--- src/rtl/fp_pkg.sv ---
// Shared types and helpers for the parametrizable floating-point datapath.
package fp_pkg;

  localparam int DefaultExponentWidth = 8;
  localparam int DefaultMantissaWidth = 23;
  localparam int FloatBitWidth        = DefaultExponentWidth + DefaultMantissaWidth + 1;

  typedef struct packed {
    logic infinite;
    logic zero;
    logic snan;
    logic qnan;
    logic subnormal;
  } fp_flags_t;

  // E4M3 has no infinity and a single NaN encoding, so it needs its own rules.
  function automatic bit is_e4m3(input int exponent_width, input int mantissa_width);
    return (exponent_width == 4) && (mantissa_width == 3);
  endfunction

  function automatic int float_bit_width(input int exponent_width, input int mantissa_width);
    return exponent_width + mantissa_width + 1;
  endfunction

endpackage

--- src/rtl/fp_rounding_core.sv ---
// Combinational round-to-nearest-even / truncate increment with exponent
// carry and overflow saturation.
module fp_rounding_core
  import fp_pkg::*;
#(
  parameter int EXPONENT_WIDTH                = 8,
  parameter int MANTISSA_WIDTH                = 23,
  parameter int ROUNDING_BITS                 = MANTISSA_WIDTH + 1,
  parameter int ROUND_TO_NEAREST_TIES_TO_EVEN = 1
) (
  input  logic [EXPONENT_WIDTH-1:0] i_exponent,
  input  logic [MANTISSA_WIDTH-1:0] i_mantissa,
  input  logic [ROUNDING_BITS-1:0]  i_rounding_bits,
  output logic [EXPONENT_WIDTH-1:0] o_exponent,
  output logic [MANTISSA_WIDTH-1:0] o_mantissa,
  output logic                      o_overflow
);

  localparam int                        SumWidth = EXPONENT_WIDTH + MANTISSA_WIDTH + 1;
  localparam bit                        IsE4m3   = is_e4m3(EXPONENT_WIDTH, MANTISSA_WIDTH);
  localparam logic [EXPONENT_WIDTH-1:0] Emax     = '1;

  logic                w_round_bit;
  logic                w_sticky;
  logic                w_increment;
  logic [SumWidth-1:0] w_sum;

  assign w_round_bit = i_rounding_bits[ROUNDING_BITS-1];
  assign w_sticky    = |i_rounding_bits[ROUNDING_BITS-2:0];
  assign w_increment = (ROUND_TO_NEAREST_TIES_TO_EVEN != 0) && w_round_bit &&
                       (w_sticky || i_mantissa[0]);

  // Exponent and mantissa added as one word so a mantissa carry bumps the exponent.
  assign w_sum = {1'b0, i_exponent, i_mantissa} + SumWidth'(w_increment);

  // NOTE: every output gets a default first, so no path can infer a latch.
  always_comb begin
    o_exponent = i_exponent;
    o_mantissa = i_mantissa;
    o_overflow = 1'b0;
    if (IsE4m3) begin
      if (w_increment) begin
        // Landing on S.1111.111 (the NaN) or past it saturates to max normal.
        if (w_sum[SumWidth-1] || (&w_sum[SumWidth-2:0])) begin
          o_exponent = '1;
          o_mantissa = {{(MANTISSA_WIDTH-1){1'b1}}, 1'b0};
          o_overflow = 1'b1;
        end else begin
          {o_exponent, o_mantissa} = w_sum[SumWidth-2:0];
        end
      end
    end else if (w_increment && (i_exponent != Emax)) begin
      {o_exponent, o_mantissa} = w_sum[SumWidth-2:0];
      o_overflow = (w_sum[SumWidth-2:MANTISSA_WIDTH] == Emax);
    end
  end

endmodule

--- src/rtl/fp_classify_round_stage.sv ---
// One-cycle registered stage: classifies operand a and rounds a pre-normalised
// exponent/mantissa pair. Optional inexact_flag output under FP_INEXACT_FLAG_EN.
module fp_classify_round_stage
  import fp_pkg::*;
#(
  parameter int EXPONENT_WIDTH                = DefaultExponentWidth,
  parameter int MANTISSA_WIDTH                = DefaultMantissaWidth,
  parameter int ROUND_TO_NEAREST_TIES_TO_EVEN = 1,
  parameter int IGNORE_SIGN_BIT_FOR_NAN       = 1,
  parameter int ROUNDING_BITS                 = MANTISSA_WIDTH + 1,
  localparam int FloatWidth = float_bit_width(EXPONENT_WIDTH, MANTISSA_WIDTH)
) (
  input  logic                      clk,
  input  logic                      rst,
  input  logic                      in_valid,
  input  logic [FloatWidth-1:0]     a,
  input  logic [EXPONENT_WIDTH-1:0] non_rounded_exponent,
  input  logic [MANTISSA_WIDTH-1:0] non_rounded_mantissa,
  input  logic [ROUNDING_BITS-1:0]  rounding_bits,
  output logic                      out_valid,
  output logic                      is_infinite,
  output logic                      is_zero,
  output logic                      is_signaling_nan,
  output logic                      is_quiet_nan,
  output logic                      is_subnormal,
  output logic [EXPONENT_WIDTH-1:0] rounded_exponent,
  output logic [MANTISSA_WIDTH-1:0] rounded_mantissa,
  output logic                      overflow_flag
`ifdef FP_INEXACT_FLAG_EN
  ,
  output logic                      inexact_flag
`endif
);

  localparam bit IsE4m3 = is_e4m3(EXPONENT_WIDTH, MANTISSA_WIDTH);

  logic                      w_sign;
  logic [EXPONENT_WIDTH-1:0] w_exp;
  logic [MANTISSA_WIDTH-1:0] w_man;
  logic                      w_exp_zero;
  logic                      w_exp_max;
  logic                      w_man_zero;
  logic                      w_nan_sign_ok;
  fp_flags_t                 w_flags;
  logic [EXPONENT_WIDTH-1:0] w_rounded_exponent;
  logic [MANTISSA_WIDTH-1:0] w_rounded_mantissa;
  logic                      w_overflow;

  assign {w_sign, w_exp, w_man} = a;
  assign w_exp_zero    = (w_exp == '0);
  assign w_exp_max     = &w_exp;
  assign w_man_zero    = (w_man == '0);
  assign w_nan_sign_ok = (IGNORE_SIGN_BIT_FOR_NAN != 0) || w_sign;

  always_comb begin
    w_flags           = '0;
    w_flags.zero      = w_exp_zero && w_man_zero;
    w_flags.subnormal = w_exp_zero && !w_man_zero;
    if (IsE4m3) begin
      w_flags.qnan = w_exp_max && (&w_man) && w_nan_sign_ok;
    end else begin
      w_flags.infinite = w_exp_max && w_man_zero;
      w_flags.qnan     = w_exp_max && w_man[MANTISSA_WIDTH-1] && w_nan_sign_ok;
      w_flags.snan     = w_exp_max && !w_man[MANTISSA_WIDTH-1] && !w_man_zero && w_nan_sign_ok;
    end
  end

  fp_rounding_core #(
    .EXPONENT_WIDTH               (EXPONENT_WIDTH),
    .MANTISSA_WIDTH               (MANTISSA_WIDTH),
    .ROUNDING_BITS                (ROUNDING_BITS),
    .ROUND_TO_NEAREST_TIES_TO_EVEN(ROUND_TO_NEAREST_TIES_TO_EVEN)
  ) u_rounding_core (
    .i_exponent     (non_rounded_exponent),
    .i_mantissa     (non_rounded_mantissa),
    .i_rounding_bits(rounding_bits),
    .o_exponent     (w_rounded_exponent),
    .o_mantissa     (w_rounded_mantissa),
    .o_overflow     (w_overflow)
  );

  logic                      r_out_valid;
  fp_flags_t                 r_flags;
  logic [EXPONENT_WIDTH-1:0] r_exponent;
  logic [MANTISSA_WIDTH-1:0] r_mantissa;
  logic                      r_overflow;
`ifdef FP_INEXACT_FLAG_EN
  logic                      r_inexact;
`endif

  // NOTE: sequential state uses non-blocking assignments so every register samples pre-edge values.
  always_ff @(posedge clk) begin
    if (rst) begin
      r_out_valid <= 1'b0;
      r_flags     <= '0;
      r_exponent  <= '0;
      r_mantissa  <= '0;
      r_overflow  <= 1'b0;
`ifdef FP_INEXACT_FLAG_EN
      r_inexact   <= 1'b0;
`endif
    end else begin
      r_out_valid <= in_valid;
      if (in_valid) begin
        r_flags    <= w_flags;
        r_exponent <= w_rounded_exponent;
        r_mantissa <= w_rounded_mantissa;
        r_overflow <= w_overflow;
`ifdef FP_INEXACT_FLAG_EN
        r_inexact  <= |rounding_bits;
`endif
      end
    end
  end

  assign out_valid        = r_out_valid;
  assign is_infinite      = r_flags.infinite;
  assign is_zero          = r_flags.zero;
  assign is_signaling_nan = r_flags.snan;
  assign is_quiet_nan     = r_flags.qnan;
  assign is_subnormal     = r_flags.subnormal;
  assign rounded_exponent = r_exponent;
  assign rounded_mantissa = r_mantissa;
  assign overflow_flag    = r_overflow;
`ifdef FP_INEXACT_FLAG_EN
  assign inexact_flag     = r_inexact;
`endif

endmodule

--- config.mk ---
export PLATFORM = asap7
export DESIGN_NAME = fp_classify_round_stage
export DESIGN_NICKNAME = d
export VERILOG_FILES = /design/src/rtl/fp_pkg.sv /design/src/rtl/fp_rounding_core.sv /design/src/rtl/fp_classify_round_stage.sv
export SDC_FILE = /design/constraint.sdc
export NUM_CORES = 1
export LEC_CHECK = 0
export BUFFER_PORTS_ARGS = -buffer_cell BUFx2_ASAP7_75t_R
export CORE_MARGIN = 1
export CORE_UTILIZATION = 38
export CORNER = TC
export DETAILED_ROUTE_END_ITERATION = 8
export PLACE_DENSITY = 0.67
export SYNTH_ARGS = -nofsm -noshare
export SYNTH_HDL_FRONTEND = slang
export SYNTH_SLANG_ARGS = --single-unit
--- constraint.sdc ---
# times in ps, capacitances in fF
create_clock -name clk -period 290 [get_ports clk]
set_clock_uncertainty 10 [all_clocks]
set_input_delay 14.5 -clock clk [delete_from_list [all_inputs] [get_ports clk]]
set_output_delay 14.5 -clock clk [all_outputs]
set_load 2 [all_outputs]
==> results by stage <==
Synthesis:
- The mean post-synth cell area is 0.125 µm².
- The synthesized net count is 385.
- Ranked by total cell area, the synthesized netlist is headed by DFFHQNx1_ASAP7_75t_R 30%, XNOR2x2_ASAP7_75t_R 6.9%, XOR2x2_ASAP7_75t_R 5.6%, INVx1_ASAP7_75t_R 5.2%, OA211x2_ASAP7_75t_R 5.0%.
- The number of standard cells after synthesis is 295.
- The post-synthesis register bit count is 38.
- The netlist uses 30 different library cells.
- For this run, the number of Yosys warnings is 1.
- The share of Yosys cell area claimed by the top area cell type is 30.0%.
- The part of the Yosys area used for sequential elements is 30.0%.
- The synthesized area is 37.0 µm².
- The synthesized design spends more area on one cell type than any other, namely DFFHQNx1_ASAP7_75t_R.

Detailed routing:
- Across all layers, the routed design uses 3393 vias.
- After detailed routing, the average wire length per cell comes to 1.68 µm.
- In the detailed route, the total length drawn on M4 is 96 µm.
- The total M3 wirelength after detailed routing is 433 µm.
- In the final routing, the length of wire on M2 measures 318 µm.
- The number of nets with antenna violations after routing is 0.
- The first routing iteration left 62 violations.
- The highest layer touched by signal routing is M5.
- The average vias per placed instance is 6.17.
- The DRC violations left is 0.
- Wires add up to 925 µm.
- The first detailed-routing pass ran for 4 iterations.

Timing:
- The clock period minus final worst setup slack is 261 ps.
- The final setup violation count is 0.
- The upper clock frequency limit is 3830 MHz.
- Adding up every negative setup slack in the final design gives 0 ps.
- At the pin with the least slew margin, the transition time is 119 ps.
- The number of slew-limit violations in the final report is 0.
- The total count of hold-check failures in the final report is 0.
- The final critical-path share of the clock period is 90.0%.
- Setup repair after global routing left no endpoint under its margin.
- The worst relative slew slack is 62.9%.

Clock tree:
- Clock tree synthesis inserted a total of 5 buffers.
- The clock net sink count is 38.
- The post-CTS setup buffer count is 0.
- The deepest clock path buffer count is 2.
- The H-tree depth is 2.
- The clock reaches the later pin of the worst-skew pair after 51 ps.
- In this run, post-CTS hold repair placed 46 buffers.
- After clock tree synthesis, the clock-pin slew on the worst setup and hold paths is 34 ps.
- The number of gates resized after cts is 0.
- The library cell used as clock root buffer is BUFx2_ASAP7_75t_R.
- The CTS tree is done.

Setup path:
- The cell seen most often among critical-path stages is BUFx2_ASAP7_75t_R.
- Along the worst path, the maximum fanout reaches 7.
- The critical path's top delay family is simple AND/OR/NAND/NOR gates.
- The type of element capturing the critical path is a flop.
- The critical path goes through BUFx2, BUFx2, AND5x2, AND4x2, AND5x2, AND4x2, XNOR2x2, AOI21x1, BUFx2.
- The data required time at the worst endpoint is 321 ps.
- The delay of the slowest critical-path stage is 49 ps.
- By startpoint and endpoint, the worst setup path is classified as in -> reg.
- The data arrival time of the critical path is 292 ps.
- The number of buffer and inverter instances along the worst setup path is 3.
- The slowest stage cell on the critical path is AND4x2_ASAP7_75t_R.
- The worst setup path is launched from a primary input.

Layout:
- The final design instance area without fill is 52.7 µm².
- For this run, the post-layout net count is 569.
- The leading cell type in the layout, fill and taps excluded is BUFx2_ASAP7_75t_R.
- The filler cells instantiated in the layout total 563.
- The number of antenna cells inserted is 0.
- The share of cells above drive strength 1 is 58.8%.
- Once layout is complete, the utilization of the core stands at 55.2%.
- Relative to the synthesized area, the layout overhead comes to 42.6%.
- The top cell types in the final layout, fill and taps aside, are 178 x BUFx2_ASAP7_75t_R, 44 x INVx1_ASAP7_75t_R, 38 x DFFHQNx1_ASAP7_75t_R, 20 x AO21x1_ASAP7_75t_R, 20 x AND2x2_ASAP7_75t_R.

GRT:
- For this run the aggregate overflow at the end of global routing stands at 0.
- The via count of the first global-routing pass came to 3584.
- Entering global routing, the biggest net connects 42 pins.
- The total track usage is 8.30%.
- The global-route wire length before repair is 1500 µm.

Hold path:
- In this run the worst hold path is classified as in -> reg.

Placement:
- The congestion estimate from routability-driven global placement came to 0.583.
- The sum of net half-perimeters after detailed placement is 755 µm.
- Once placement finished, the instance area stood at 48.8 µm².
- In this run the tool buffered the top-level ports with 126 buffer cells.

Pwr:
- The worst-case IR drop observed on VDD is 2410 µV.
- For this design the static power due to leakage is 44.4 nW.
- The ratio of total power to cell area is 6580 nW/µm².

Run status:
- The run finished with clean final reports.

Flow run:
- The number of maximum-capacitance violations is 0.

Floorplan:
- The die covers 141 µm².
- In this run the vertical extent of the chip is 11.9 µm.
- From left edge to right edge, the die measures 11.9 µm.
- The number of cell rows is 36.
- The initial cell density of the core is 38.7%.
- The number of top-level design ports is 128.
- The core region area is 95.5 µm².
path summary, 6_finish.rpt:
| check | from | to | slack [ps] | cells past startpoint |
|---|---|---|---|---|
| hold reg to reg | is_zero | is_zero | 58 | 2 |
| setup reg to reg | is_quiet_nan | is_quiet_nan | 137 | 5 |
| hold / removal | non_rounded_mantissa[8] | rounded_mantissa[8] | 6 | 3 |
| setup / recovery | non_rounded_mantissa[11] | rounded_mantissa[21] | 29 | 9 |
report_power, final:
part	total [mW]	switching, mW	internal [mW]
Combinational	0.106	0.0466	0.0595
Clock	0.0723	0.0483	0.0240
Sequential	0.168	0.00534	0.163
Total	0.347	0.100	0.247
metrics by stage:
stage | setup slack [ps] | power (mW) | std cells | hold WS, ps
6_report | 29.0 | 0.347 | 550 | 6.35
5_1_grt | 28.7 | 0.359 | 550 | 3.12
4_1_cts | 31.3 | 0.349 | 549 | 0.164
3_5_place_dp | 2.25 | 0.271 | 497 | 34.4
3_3_place_gp | 3.67 | 0.270 | 497 | 34.3
2_1_floorplan | 23.9 | 0.226 | 295 | 11.5
sequential cells by signal, indices dropped and copies added (netlist names):
signal and flops:
out_valid 1, rounded_exponent 8, overflow_flag 1, rounded_mantissa 23
is_subnormal 1, is_infinite 1, is_signaling_nan 1, is_quiet_nan 1
is_zero 1
synth_stat cells:
library cell,instances
NOR3x1_ASAP7_75t_R,1
OAI22x1_ASAP7_75t_R,2
OR4x1_ASAP7_75t_R,9
AND4x1_ASAP7_75t_R,13
BUFx2_ASAP7_75t_R,13
INVx1_ASAP7_75t_R,44
AND5x2_ASAP7_75t_R,3
OR3x1_ASAP7_75t_R,4
AND4x2_ASAP7_75t_R,11
XNOR2x2_ASAP7_75t_R,16
OR5x1_ASAP7_75t_R,5
AND3x2_ASAP7_75t_R,1
XOR2x2_ASAP7_75t_R,13
OA21x2_ASAP7_75t_R,3
OA31x2_ASAP7_75t_R,1
AOI21x1_ASAP7_75t_R,15
AND3x1_ASAP7_75t_R,16
AO31x2_ASAP7_75t_R,1
OA211x2_ASAP7_75t_R,16
AO21x1_ASAP7_75t_R,20
NOR2x1_ASAP7_75t_R,5
AND5x1_ASAP7_75t_R,2
OAI21x1_ASAP7_75t_R,1
NAND2x1_ASAP7_75t_R,15
NAND3x1_ASAP7_75t_R,1
AOI22x1_ASAP7_75t_R,2
XOR2x1_ASAP7_75t_R,3
AO32x1_ASAP7_75t_R,1
DFFHQNx1_ASAP7_75t_R,38
AND2x2_ASAP7_75t_R,20
routing by layer:
layer	global-route usage (%)	up-vias
M7	0	-
M4	4.01	79
M3	17.0	199
M1	-	1394
M6	0	0
M2	15.8	1721
M5	3.86	0
worst register-to-register path, stage by stage, from the launching register on:
cell                  delay [ps]
DFFHQNx1_ASAP7_75t_R          54
INVx1_ASAP7_75t_R             16
AOI22x1_ASAP7_75t_R           12
BUFx2_ASAP7_75t_R             25
NOR2x1_ASAP7_75t_R             9
BUFx2_ASAP7_75t_R             19
cell families after synthesis:
| kind of cell | share of synthesized area, % |
|---|---|
| and+or+nand+nor | 29.5 |
| AOI/OAI and AO/OA | 18.8 |
| buffers and inverters | 7.77 |
| DFF | 30.0 |
| xor gates and xnor gates | 14.0 |
layout make-up:
type	count	area, µm²	area share [%]
multi-input combinational	200	23.0	43.7
timing repair buffer	190	14.1	26.8
sequential	38	11.1	21.0
tap	72	2.10	3.98
inverter	44	1.92	3.65
clock buffer	6	0.481	0.913
(Power assumes the default switching activity.)
